### config.mk
export PLATFORM = asap7
export DESIGN_NAME = marin_soc
export DESIGN_NICKNAME = d
export VERILOG_FILES = /design/src/rtl/marin_soc.sv
export SDC_FILE = /design/constraint.sdc
export NUM_CORES = 1
export LEC_CHECK = 0
export BUFFER_PORTS_ARGS = -buffer_cell BUFx3_ASAP7_75t_R
export CAP_MARGIN = 30
export CORE_ASPECT_RATIO = 1.4
export CORE_UTILIZATION = 35
export CORNER = TC
export CTS_CLUSTER_SIZE = 16
export DETAILED_ROUTE_END_ITERATION = 10
export GPL_TIMING_DRIVEN = 0
export HOLD_SLACK_MARGIN = 15.0
export RECOVER_POWER = 25
export SYNTH_ARGS = -nofsm -noshare
export SYNTH_HDL_FRONTEND = slang
export SYNTH_SLANG_ARGS = --single-unit
### constraint.sdc
# times in ps, capacitances in fF
create_clock -name clk_100mhz_i -period 655 [get_ports clk_100mhz_i]
set_clock_uncertainty 15 [all_clocks]
set_input_delay 98.25 -clock clk_100mhz_i [delete_from_list [all_inputs] [get_ports clk_100mhz_i]]
set_output_delay 98.25 -clock clk_100mhz_i [all_outputs]
set_load 2 [all_outputs]
### src/rtl/marin_soc.sv
// Marin demo SoC top: after reset, sends the "MARIN\r\n" banner once over UART 8N1
// and shows progress, a heartbeat and completion on the LEDs and done_o.
module marin_soc #(
  parameter int CLKS_PER_BIT = 868,
  parameter int HB_BIT       = 25
) (
  input  logic       clk_100mhz_i,
  input  logic       rst_i,
  output logic       uart_tx_o,
  output logic [7:0] leds_o,
  output logic       done_o
);

  typedef enum logic [2:0] {
    S_LOAD,
    S_START,
    S_DATA,
    S_STOP,
    S_NEXT,
    S_DONE
  } state_e;

  localparam logic [15:0] BAUD_MAX = 16'(CLKS_PER_BIT - 1);

  state_e      state_q, state_d;
  logic [15:0] baud_q, baud_d;
  logic [2:0]  bit_q, bit_d;
  logic [2:0]  idx_q, idx_d;
  logic [2:0]  sent_q, sent_d;
  logic [7:0]  shift_q, shift_d;
  logic [31:0] hb_q, hb_d;
  logic        tx_q, tx_d;
  logic [7:0]  leds_q, leds_d;
  logic        done_q, done_d;
  logic        baud_last;

  function automatic logic [7:0] banner_rom(input logic [2:0] i);
    case (i)
      3'd0:    banner_rom = 8'h4D;
      3'd1:    banner_rom = 8'h41;
      3'd2:    banner_rom = 8'h52;
      3'd3:    banner_rom = 8'h49;
      3'd4:    banner_rom = 8'h4E;
      3'd5:    banner_rom = 8'h0D;
      default: banner_rom = 8'h0A;
    endcase
  endfunction

  assign baud_last = (baud_q == BAUD_MAX);

  always_comb begin
    state_d = state_q;
    baud_d  = baud_q;
    bit_d   = bit_q;
    idx_d   = idx_q;
    sent_d  = sent_q;
    shift_d = shift_q;
    hb_d    = hb_q + 32'd1;
    case (state_q)
      S_LOAD: begin
        shift_d = banner_rom(idx_q);
        baud_d  = 16'd0;
        bit_d   = 3'd0;
        state_d = S_START;
      end
      S_START: begin
        if (baud_last) begin
          baud_d  = 16'd0;
          state_d = S_DATA;
        end else begin
          baud_d = baud_q + 16'd1;
        end
      end
      S_DATA: begin
        if (baud_last) begin
          baud_d  = 16'd0;
          shift_d = {1'b0, shift_q[7:1]};
          if (bit_q == 3'd7) begin
            state_d = S_STOP;
          end else begin
            bit_d = bit_q + 3'd1;
          end
        end else begin
          baud_d = baud_q + 16'd1;
        end
      end
      S_STOP: begin
        if (baud_last) begin
          baud_d  = 16'd0;
          state_d = S_NEXT;
        end else begin
          baud_d = baud_q + 16'd1;
        end
      end
      S_NEXT: begin
        sent_d = (sent_q == 3'd7) ? 3'd7 : sent_q + 3'd1;
        if (idx_q == 3'd6) begin
          state_d = S_DONE;
        end else begin
          idx_d   = idx_q + 3'd1;
          state_d = S_LOAD;
        end
      end
      S_DONE:  state_d = S_DONE;
      default: state_d = S_LOAD;
    endcase
  end

  // Outputs are registered from the current state, so the line trails the FSM by one cycle.
  always_comb begin
    tx_d = 1'b1;
    case (state_q)
      S_START: tx_d = 1'b0;
      S_DATA:  tx_d = shift_q[0];
      default: tx_d = 1'b1;
    endcase
    leds_d = {hb_q[HB_BIT], 4'b0000, sent_q};
    done_d = (state_q == S_DONE);
  end

  always_ff @(posedge clk_100mhz_i) begin
    if (rst_i) begin
      state_q <= S_LOAD;
      baud_q  <= 16'd0;
      bit_q   <= 3'd0;
      idx_q   <= 3'd0;
      sent_q  <= 3'd0;
      shift_q <= 8'hFF;
      hb_q    <= 32'd0;
      tx_q    <= 1'b1;
      leds_q  <= 8'h00;
      done_q  <= 1'b0;
    end else begin
      state_q <= state_d;
      baud_q  <= baud_d;
      bit_q   <= bit_d;
      idx_q   <= idx_d;
      sent_q  <= sent_d;
      shift_q <= shift_d;
      hb_q    <= hb_d;
      tx_q    <= tx_d;
      leds_q  <= leds_d;
      done_q  <= done_d;
    end
  end

  assign uart_tx_o = tx_q;
  assign leds_o    = leds_q;
  assign done_o    = done_q;

endmodule

### asap7_excerpts/config.mk
# Some lines of asap7/config.mk
# A value set with ?= is a default, which the design's own settings replace.
export DONT_USE_CELLS          = *x1p*_ASAP7* *xp*_ASAP7*
export DONT_USE_CELLS          += SDF* ICG*
export MIN_ROUTING_LAYER       ?= M2
export MIN_CLK_ROUTING_LAYER   ?= M4
export MAX_ROUTING_LAYER       ?= M7
### asap7_excerpts/tech.lef
# Some lines of asap7/lef/asap7_tech_1x_201209.lef
LAYER M1
  TYPE ROUTING ;
  DIRECTION VERTICAL ;
  PITCH 0.036 ;
  WIDTH 0.018 ;
END M1
LAYER M2
  TYPE ROUTING ;
  DIRECTION HORIZONTAL ;
  WIDTH 0.018 ;
  PITCH 0.045 0.036 ;
END M2
LAYER M3
  TYPE ROUTING ;
  DIRECTION VERTICAL ;
  PITCH 0.036 ;
  WIDTH 0.018 ;
END M3
LAYER M4
  TYPE ROUTING ;
  DIRECTION HORIZONTAL ;
  PITCH 0.048 ;
  WIDTH 0.024 ;
END M4
LAYER M5
  TYPE ROUTING ;
  DIRECTION VERTICAL ;
  PITCH 0.048 ;
  WIDTH 0.024 ;
END M5
LAYER M6
  TYPE ROUTING ;
  DIRECTION HORIZONTAL ;
  PITCH 0.064 ;
  WIDTH 0.032 ;
END M6
LAYER M7
  TYPE ROUTING ;
  DIRECTION VERTICAL ;
  PITCH 0.064 ;
  WIDTH 0.032 ;
  TYPE ROUTING ;
  DIRECTION VERTICAL ;
END M7
# Some lines of asap7/lef/asap7sc7p5t_28_R_1x_220121a.lef
SITE asap7sc7p5t
  CLASS CORE ;
  SIZE 0.054 BY 0.270 ;
END asap7sc7p5t
### asap7_excerpts/setRC.tcl
# Some lines of asap7/setRC.tcl
# kohm/um and fF/um, for estimates until the routed wires are extracted.
set_layer_rc -layer M2 -resistance 4.62311E-02 -capacitance 1.84542E-01
set_layer_rc -layer M3 -resistance 3.63251E-02 -capacitance 1.53955E-01
set_layer_rc -layer M4 -resistance 2.03083E-02 -capacitance 1.89434E-01
set_layer_rc -layer M5 -resistance 1.93005E-02 -capacitance 1.71593E-01
set_layer_rc -layer M6 -resistance 1.18619E-02 -capacitance 1.76146E-01
set_layer_rc -layer M7 -resistance 1.25311E-02 -capacitance 1.47030E-01
set_wire_rc -signal -resistance 3.23151E-02 -capacitance 1.73323E-01
set_wire_rc -clock -resistance 5.13971E-02 -capacitance 1.44549E-01
### asap7_excerpts/cells.lib
/* An excerpt, not the whole library; the values are those that the flow read. It holds, for a
   selection of cell families, the type with the most instances after synthesis. It also covers part
   of the worst setup path after synthesis. Delay tables are given for some arcs of that path, cut
   to the rows and columns near its slews and loads. Where several tables fit an arc's edges, the
   slowest sets its delay; tables that set no delay on this path are left out. Further tables are
   examples, with their first few index points only. Units and nominal conditions, the same in each
   file, are given once. Everything else is left out. */
/* asap7/lib/NLDM/asap7sc7p5t_INVBUF_RVT_TT_nldm_220122.lib.gz */
library (asap7sc7p5t_INVBUF_RVT_TT_nldm_211120) {
  delay_model : table_lookup;
  capacitive_load_unit (1,ff);
  leakage_power_unit : "1pW";
  time_unit : "1ps";
  voltage_unit : "1V";
  input_threshold_pct_fall : 50;
  input_threshold_pct_rise : 50;
  nom_temperature : 25;
  nom_voltage : 0.7;
  output_threshold_pct_fall : 50;
  output_threshold_pct_rise : 50;
  slew_lower_threshold_pct_fall : 10;
  slew_lower_threshold_pct_rise : 10;
  slew_upper_threshold_pct_fall : 90;
  slew_upper_threshold_pct_rise : 90;
  operating_conditions (PVT_0P7V_25C) {
    process : 1;
    temperature : 25;
    voltage : 0.7;
  }
  lu_table_template (delay_template_7x7_x1) {
    variable_1 : input_net_transition;
    variable_2 : total_output_net_capacitance;
  }
  cell (BUFx3_ASAP7_75t_R) {
    area : 0.08748;
    pin (Y) {
      direction : output;
      function : "A";
      timing () {
        related_pin : "A";
        timing_sense : positive_unate;
        timing_type : combinational;
        cell_fall (delay_template_7x7_x1) {
          index_1 ("5, 10, 20, 40");
          index_2 ("5.76, 11.52");
          values ( \
            "22.6254, 29.2754", \
            "24.3236, 30.9962", \
            "27.9728, 34.4761", \
            "34.4179, 41.1153" \
          );
        }
      }
    }
    pin (A) {
      direction : input;
      capacitance : 0.62959;
    }
  }
  cell (INVx1_ASAP7_75t_R) {
    area : 0.04374;
    leakage_power () {
      value : 51.1588;
    }
    pin (Y) {
      direction : output;
      function : "!A";
    }
    pin (A) {
      direction : input;
      capacitance : 0.619928;
    }
  }
}
/* asap7/lib/NLDM/asap7sc7p5t_SEQ_RVT_TT_nldm_220123.lib */
library (asap7sc7p5t_SEQ_RVT_TT_nldm_220123) {
  lu_table_template (delay_template_7x7) {
    variable_1 : input_net_transition;
    variable_2 : total_output_net_capacitance;
  }
  power_lut_template (passive_power_template_7x1) {
    variable_1 : input_transition_time;
  }
  cell (DFFHQNx1_ASAP7_75t_R) {
    area : 0.2916;
    leakage_power () {
      value : 229.737;
    }
    pin (QN) {
      direction : output;
      function : "IQN";
      timing () {
        related_pin : "CLK";
        timing_sense : non_unate;
        timing_type : rising_edge;
        cell_fall (delay_template_7x7) {
          index_1 ("5, 10");
          index_2 ("2.88, 5.76");
          values ( \
            "58.9449, 71.3712", \
            "60.6831, 73.1098" \
          );
        }
      }
    }
    pin (CLK) {
      direction : input;
      capacitance : 0.474736;
      internal_power () {
        when : "(!D * !QN)";
        fall_power (passive_power_template_7x1) {
          index_1 ("5, 10");
          values ( \
            "0.573837, 0.570405" \
          );
        }
      }
    }
    pin (D) {
      direction : input;
      capacitance : 0.558822;
    }
    ff (IQN,IQNN) {
      clocked_on : "CLK";
      next_state : "!D";
    }
  }
}
/* asap7/lib/NLDM/asap7sc7p5t_SIMPLE_RVT_TT_nldm_211120.lib.gz */
library (asap7sc7p5t_SIMPLE_RVT_TT_nldm_211120) {
  lu_table_template (delay_template_7x7_x1) {
    variable_1 : input_net_transition;
    variable_2 : total_output_net_capacitance;
  }
  cell (AND2x2_ASAP7_75t_R) {
    area : 0.08748;
    pin (Y) {
      direction : output;
      function : "(A * B)";
      timing () {
        related_pin : "B";
        timing_sense : positive_unate;
        timing_type : combinational;
        cell_rise (delay_template_7x7_x1) {
          index_1 ("5, 10");
          index_2 ("1.44, 2.88, 5.76");
          values ( \
            "19.3874, 22.9997, 29.2926", \
            "21.042, 24.6474, 30.9179" \
          );
        }
      }
    }
    pin (A) {
      direction : input;
      capacitance : 0.483326;
    }
    pin (B) {
      direction : input;
      capacitance : 0.526322;
    }
  }
  cell (AND3x1_ASAP7_75t_R) {
    area : 0.08748;
    leakage_power () {
      value : 100.76;
    }
    pin (Y) {
      direction : output;
      function : "(A * B * C)";
    }
    pin (A) {
      direction : input;
      capacitance : 0.589755;
    }
    pin (B) {
      direction : input;
      capacitance : 0.553015;
    }
    pin (C) {
      direction : input;
      capacitance : 0.55229;
    }
  }
  cell (NAND2x1_ASAP7_75t_R) {
    area : 0.08748;
    leakage_power () {
      value : 91.2355;
    }
    pin (Y) {
      direction : output;
      function : "(!A) + (!B)";
    }
    pin (A) {
      direction : input;
      capacitance : 0.990183;
    }
    pin (B) {
      direction : input;
      capacitance : 0.990331;
    }
  }
  cell (OR3x1_ASAP7_75t_R) {
    area : 0.08748;
    leakage_power () {
      value : 98.7865;
    }
    pin (Y) {
      direction : output;
      function : "(A) + (B) + (C)";
      timing () {
        related_pin : "C";
        timing_sense : positive_unate;
        timing_type : combinational;
        cell_fall (delay_template_7x7_x1) {
          index_1 ("20, 40");
          index_2 ("0.72, 1.44, 2.88");
          values ( \
            "31.1625, 34.7543, 40.6799", \
            "34.8504, 38.4776, 44.4442" \
          );
        }
      }
    }
    pin (A) {
      direction : input;
      capacitance : 0.591509;
    }
    pin (B) {
      direction : input;
      capacitance : 0.553062;
    }
    pin (C) {
      direction : input;
      capacitance : 0.553348;
    }
  }
  cell (OR4x1_ASAP7_75t_R) {
    area : 0.10206;
    pin (Y) {
      direction : output;
      function : "(A) + (B) + (C) + (D)";
      timing () {
        related_pin : "D";
        timing_sense : positive_unate;
        timing_type : combinational;
        cell_fall (delay_template_7x7_x1) {
          index_1 ("10, 20, 40");
          index_2 ("0.72, 1.44, 2.88");
          values ( \
            "37.6846, 41.7428, 48.3407", \
            "39.549, 43.6281, 50.2253", \
            "42.9612, 47.0284, 53.5922" \
          );
        }
      }
    }
    pin (A) {
      direction : input;
      capacitance : 0.596175;
    }
    pin (B) {
      direction : input;
      capacitance : 0.551855;
    }
    pin (C) {
      direction : input;
      capacitance : 0.547777;
    }
    pin (D) {
      direction : input;
      capacitance : 0.567232;
    }
  }
  cell (OR5x1_ASAP7_75t_R) {
    area : 0.11664;
    pin (Y) {
      direction : output;
      function : "(A) + (B) + (C) + (D) + (E)";
      timing () {
        related_pin : "A";
        timing_sense : positive_unate;
        timing_type : combinational;
        cell_fall (delay_template_7x7_x1) {
          index_1 ("10, 20, 40");
          index_2 ("2.88, 5.76");
          values ( \
            "49.4016, 61.2732", \
            "51.4692, 63.3391", \
            "56.6735, 68.7139" \
          );
        }
      }
    }
    pin (A) {
      direction : input;
      capacitance : 0.516661;
    }
    pin (B) {
      direction : input;
      capacitance : 0.469667;
    }
    pin (C) {
      direction : input;
      capacitance : 0.468006;
    }
    pin (D) {
      direction : input;
      capacitance : 0.468636;
    }
    pin (E) {
      direction : input;
      capacitance : 0.505944;
    }
  }
  cell (XOR2x2_ASAP7_75t_R) {
    area : 0.16038;
    pin (Y) {
      direction : output;
      function : "(A * !B) + (!A * B)";
      timing () {
        related_pin : "B";
        timing_sense : negative_unate;
        timing_type : combinational;
        when : "A";
        cell_rise (delay_template_7x7_x1) {
          index_1 ("10, 20, 40, 80");
          index_2 ("1.44, 2.88, 5.76");
          values ( \
            "34.2749, 38.0655, 44.5554", \
            "37.7394, 41.5295, 48.0387", \
            "43.6157, 47.4716, 53.9766", \
            "52.0016, 55.7896, 62.2897" \
          );
        }
      }
    }
    pin (A) {
      direction : input;
      capacitance : 0.920837;
    }
    pin (B) {
      direction : input;
      capacitance : 0.972031;
    }
  }
}
After elaboration in Yosys (flattened, before gate mapping)
Index checks and enable logic that the tools add are counted.
{"block": "word_totals", "inputBits": 2, "out_inout_bits": 10, "elab_cells": 61, "regBits": 78}
{"block": "op_classes", "muxes": 16, "eq_ne": 19, "add_sub_neg": 5, "reduce_logical": 9, "bitwise": 1}
{"op": "$pmux 7 s6", "n": 1}
{"op": "$add 32x1->32 const B", "n": 1}
{"op": "$pmux 16 s2", "n": 1}
{"op": "$mux 3", "n": 8}
{"op": "$eq 3x3->1 const B", "n": 7}
{"op": "$pmux 3 s6", "n": 1}
{"op": "$add 16x1->16 const B", "n": 1}
{"op": "$eq 16x10->1 const B", "n": 1}
{"op": "$mux 16", "n": 1}
{"op": "$pmux 8 s2", "n": 1}
{"op": "$eq 3x2->1 const B", "n": 4}
{"op": "$ne 2x2->1 const B", "n": 5}
{"op": "$add 3x1->3 const B", "n": 3}
{"op": "$mux 8", "n": 1}
{"op": "$eq 3x1->1 const B", "n": 2}
{"op": "$logic_not 3->1", "n": 2}
{"op": "$pmux 3 s2", "n": 1}
{"op": "$reduce_and 2->1", "n": 2}
{"op": "$reduce_and 4->1", "n": 1}
{"op": "$reduce_bool 2->1", "n": 2}
{"op": "$reduce_and 3->1", "n": 1}
{"op": "$reduce_or 3->1", "n": 1}
{"op": "$pmux 1 s2", "n": 1}
{"op": "$not 1->1", "n": 1}

Depth between registers and ports, before layout
{"block": "depth", "ltp_word": 4, "mapped_depth": 7, "mapped_depth_nobuf": 5}

Worst setup path before layout
OpenSTA, ideal clock, no wires.
{"block": "synth_timing", "path_kind": "register to register", "start": "reg hb_q[0]", "end": "reg hb_q[10]", "setup_time_ps": 17.4, "path_stages_with_launch": 7, "t_required_ps": 622.6, "path_buffers": 1, "t_arrival_ps": 285.7, "synth_period_minus_slack_ps": 318.1, "path_slack_ps": 336.9, "path_cell_list": "DFFHQNx1 OR5x1 OR4x1 BUFx3 OR3x1 XOR2x2 AND2x2"}
{"block": "synth_between", "elab_chain_len": 1}
{"item": "start, declared", "line_no": "31", "source": "logic [31:0] hb_q, hb_d;"}
{"item": "start signal, assigned", "line_no": "129", "source": "hb_q <= 32'd0;"}
{"item": "start signal, assigned", "line_no": "140", "source": "hb_q <= hb_d;"}
{"item": "$add 32x1->32", "line_no": "58", "source": "hb_d = hb_q + 32'd1;"}
No other way between the ends.
A chain may end at the register's enable or synchronous reset.

Worst setup path after layout
{"block": "layout_timing", "start": "reg state_q[2]", "end": "reg baud_q[12]"}
{"block": "layout_between", "elab_chain_len": 3, "elab_cells_between_ends": 7, "cone_classes": "eq/ne (3); mux (1); reduce/logical (3)"}
{"item": "start, declared", "line_no": "25", "source": "state_e state_q, state_d;"}
{"item": "start signal, assigned", "line_no": "134", "source": "state_q <= state_d;"}
{"item": "$eq 3x2->1 or $eq 3x1->1 (tied branches)", "line_no": "59", "source": "case (state_q)"}
{"item": "$reduce_or 3->1 (no line)"}
{"item": "$pmux 16 s2 or $reduce_bool 2->1 (tied branches)"}
{"item": "end signal, assigned", "line_no": "135", "source": "baud_q <= baud_d;"}
{"item": "end, declared", "line_no": "26", "source": "logic [15:0] baud_q, baud_d;"}
Parallel ways exist; a longest one is shown, timed or not.

Use of the excerpt's cells after synthesis
{"cell_type": "DFFHQNx1", "n": 68, "total_area_um2": 19.829}
{"cell_type": "OR3x1", "n": 32, "total_area_um2": 2.799}
{"cell_type": "AND3x1", "n": 28, "total_area_um2": 2.449}
{"cell_type": "NAND2x1", "n": 27, "total_area_um2": 2.362}
{"cell_type": "INVx1", "n": 24, "total_area_um2": 1.050}
{"cell_type": "AND2x2", "n": 19, "total_area_um2": 1.662}
{"cell_type": "OR4x1", "n": 15, "total_area_um2": 1.531}
{"cell_type": "XOR2x2", "n": 10, "total_area_um2": 1.604}
{"cell_type": "OR5x1", "n": 8, "total_area_um2": 0.933}
{"cell_type": "BUFx3", "n": 1, "total_area_um2": 0.087}
{"cell_type": "other types (19)", "n": 113, "total_area_um2": 11.518}
{"cell_type": "all cells", "n": 345, "total_area_um2": 45.825}

Cell delays on the worst setup path before layout
OpenSTA, ideal clock, no wires.
{"block": "synth_launch", "path_kind": "register to register", "launch_clock_arrival_ps": 0.0}
{"cell_type": "DFFHQNx1", "pins": "CLK to QN", "edge_in_out": "rise to fall", "in_slew_ps": 0.0, "fanout": 5, "output_load_fF": 3.59, "cell_delay_ps": 60.3, "t_out_ps": 60.3}
{"cell_type": "OR5x1", "pins": "A to Y", "edge_in_out": "fall to fall", "in_slew_ps": 39.5, "fanout": 5, "output_load_fF": 3.12, "cell_delay_ps": 57.6, "t_out_ps": 117.8}
{"cell_type": "OR4x1", "pins": "D to Y", "edge_in_out": "fall to fall", "in_slew_ps": 33.2, "fanout": 2, "output_load_fF": 1.18, "cell_delay_ps": 44.4, "t_out_ps": 162.3}
{"cell_type": "BUFx3", "pins": "A to Y", "edge_in_out": "fall to fall", "in_slew_ps": 17.5, "fanout": 10, "output_load_fF": 7.59, "cell_delay_ps": 29.2, "t_out_ps": 191.4}
{"cell_type": "OR3x1", "pins": "C to Y", "edge_in_out": "fall to fall", "in_slew_ps": 21.5, "fanout": 3, "output_load_fF": 2.46, "cell_delay_ps": 39.2, "t_out_ps": 230.6}
{"cell_type": "XOR2x2", "pins": "B to Y", "edge_in_out": "fall to rise", "in_slew_ps": 24.0, "fanout": 1, "output_load_fF": 0.53, "cell_delay_ps": 36.5, "t_out_ps": 267.1}
{"cell_type": "AND2x2", "pins": "B to Y", "edge_in_out": "rise to rise", "in_slew_ps": 9.3, "fanout": 1, "output_load_fF": 0.56, "cell_delay_ps": 18.6, "t_out_ps": 285.7}
{"block": "synth_capture", "t_arrival_ps": 285.7, "t_required_ps": 622.6, "path_slack_ps": 336.9}

==> flow_metrics.tcl <==
set metrics [dict create \
    cts.sinks 68 \
    syn-cell-area_sq_um 45.8 \
    viasPerCell 6.16 \
    wl_microns 734 \
    dieHeight_microns 15.5 \
    synth_most_common_cell "DFFHQNx1" \
    final-setup-viol-count 0 \
    crit_slowest_cell "OR5x1" \
    initial_core_util_pct 36.0 \
    via_count 2882 \
    crit_arrival_ps 375 \
    synth-simple-area-share_pct 32.1 \
    peakVddDrop_mv 0.998 \
    crit_top_cell "BUFx2" \
    rsz0062_at_grt "false" \
    htreeDepth 3 \
    cts-root-buf "BUFx4" \
    tightest_slew_ps 77.2 \
    crit_type "reg -> reg" \
    portBuffers 7 \
    drcViolationCount 0 \
    hold_class "reg -> reg" \
    synth-compound-area-share_pct 14.3 \
    synth_xor_area_share_pct 4.55 \
    slew-limit-headroom_pct 75.9 \
    fillers 639 \
    syn_inst 345 \
    syn_to_final_growth_pct 11.0 \
    clock.fmax_mhz 2950 \
    grt_pass1_vias 2733 \
    synth_common_cells "DFFHQNx1, OR3x1, AND3x1" \
    p_leak_nw 44.8 \
    ys_ff_latch 68 \
    synth_cell_types 29 \
    setup.worst_path.start_class "register" \
    maxCapViolCount 0 \
    grt_start_max_net_pins 11 \
    row_count 49 \
    grt_overflow_total 0 \
    num-nets-final 368 \
    core_area_sq_um 127 \
    cts_resized 0 \
    async_reset_ff_share_pct 0 \
    fin_crit_sh_pct 51.8 \
    synth.area.top_cells "DFFHQNx1, OR3x1, AND3x1, NAND2x1, OAI21x1" \
    critical-path-top-delay-family "simple AND/OR/NAND/NOR gates" \
    cp.required_ps 691 \
    synth-main-ff-cell "DFFHQNx1" \
    clk_pin_slew_ps 21 \
    initialDrtViolationCount 59 \
    die_w_microns 11.7 \
    outcome "finished, final reports clean" \
    dr.pass1.iters 2 \
    grt_pass1_wl_mm 1.21 \
    setup_tns_ps 0 \
    synth_top_cell_area_share_pct 43.3 \
    gr-usage-all-layers_pct 5.09 \
    cpPeakStageDelay_ps 56 \
    crit_chain "BUFx2 > INVx1 > OR4x1 > BUFx2 > OR5x1 > XOR2x2 > AND2x2" \
    drive_above_1_share_pct 27.0 \
    crit_buf_inv 3 \
    postCtsSetupBuffers 0 \
    clockBufferDepth 2 \
    n_antenna_cell 0 \
    finalPower_mw 0.225 \
    die_area_sq_um 181 \
    hold_violations 0 \
    postRouteAntennaNets 0 \
    clock_latency_ps 62 \
    syn-mean-instance-area_sq_um 0.133 \
    ys_warn_count 1 \
    cts_tree "done" \
    io_pins 12 \
    critPathCaptureType "register" \
    gp_congestion 0.520 \
    cts_buffers 9 \
    period_needed_ps 340 \
    dp_hpwl_microns 538 \
    slew_viol_final 0 \
    wire_per_inst_microns 1.57 \
    ctsHoldBuffers 0 \
    ys_seq_area_share_pct 43.3 \
    synth_comb_area_leader "simple AND/OR/NAND/NOR gates" \
    p_per_area_nw_per_um2 4430 \
    crit_path_max_fanout 10 \
    synth_top_area_cell "DFFHQNx1" \
    synthAdderAreaFrac_pct 0.286 \
]
state kept, by name (all words and copies together) (netlist names), 3 cells and up:
signal,cells
leds_o,4
state_q,3
idx_q,3
sent_q,3
shift_q,8
bit_q,3
baud_q,16
hb_q,26
layout by cell type (no fill, tap or decap), drive strengths merged:
cell and n:
AOI21 6, OR4 15, AND2 19, TIELO 4
AND4 5, INV 26, OR3 32, XNOR2 3
OA21 8, AO21 12, XOR2 10, AO32 1
OAI21 18, OA211 6, OR2 11, AOI221 2
NOR3 1, DFFHQN 68, MAJ 1, OR5 8
NOR2 14, AND3 29, BUF 40, AOI211 2
AO221 2, NAND2 27
worst paths after layout:
check	from	end	slack, ps	depth (start not counted)
setup / recovery	state_q[2]$_SDFFE_PP0P_	baud_q[12]$_SDFFE_PP0P_	315	7
hold / removal	shift_q[7]$_SDFFE_PP1P_	shift_q[7]$_SDFFE_PP1P_	40	1
setup reg to reg	state_q[2]$_SDFFE_PP0P_	baud_q[12]$_SDFFE_PP0P_	315	7
hold reg to reg	shift_q[7]$_SDFFE_PP1P_	shift_q[7]$_SDFFE_PP1P_	40	1
routing by layer:
| metal | routed length (microns) | track usage (%) |
|---|---|---|
| M3 | 400 | 11.2 |
| M2 | 289 | 10.3 |
| M4 | 30 | 1.48 |
| M6 | 0 | 0 |
| M7 | 0 | 0 |
| M5 | 15 | 1.59 |
stage by stage:
| step | cells | util (%) | cell area, sq um | hold slack, ps | worst slack, ps |
|---|---|---|---|---|---|
| 2_1_floorplan | 348 | - | 46.0 | 37.6 | 337 |
| 3_3_place_gp | 453 | 38.9 | 49.4 | 40.4 | 325 |
| 3_5_place_dp | 453 | 38.9 | 49.4 | 40.7 | 323 |
| 4_1_cts | 468 | 40.0 | 50.9 | 40.9 | 324 |
| 5_1_grt | 468 | 40.0 | 50.9 | 42.0 | 304 |
| 6_report | 468 | 40.0 | 50.9 | 39.9 | 315 |
area by class of cell:
type,instances,area [sq um],share of cell area (%)
inverters,25,1.09,2.15
clock buffers,14,1.41,2.78
repair buffers,7,0.598,1.17
tie cells,4,0.175,0.344
well taps,98,2.86,5.62
clock inverters,1,0.0729,0.143
flip-flops and latches,68,19.8,39.0
plain buffers,19,1.40,2.75
multi-input cells,232,23.4,46.1
power breakdown:
group          total, mW  switching, mW  internal (mW)
sequential         0.128        0.00196          0.126
clock             0.0777         0.0412         0.0365
combinational     0.0200         0.0117        0.00827
total              0.225         0.0548          0.170
logic make-up after synthesis:
| logic type | after synthesis |
|---|---|
| XOR/XNOR | 13 |
| other | 1 |
| adder cells (fa/ha/maj) | 1 |
| flip-flops | 68 |
| AND/OR/NAND/NOR | 161 |
| AO/OA/AOI/OAI | 57 |
| buffers and inverters | 44 |
(Power assumes the default switching activity.)
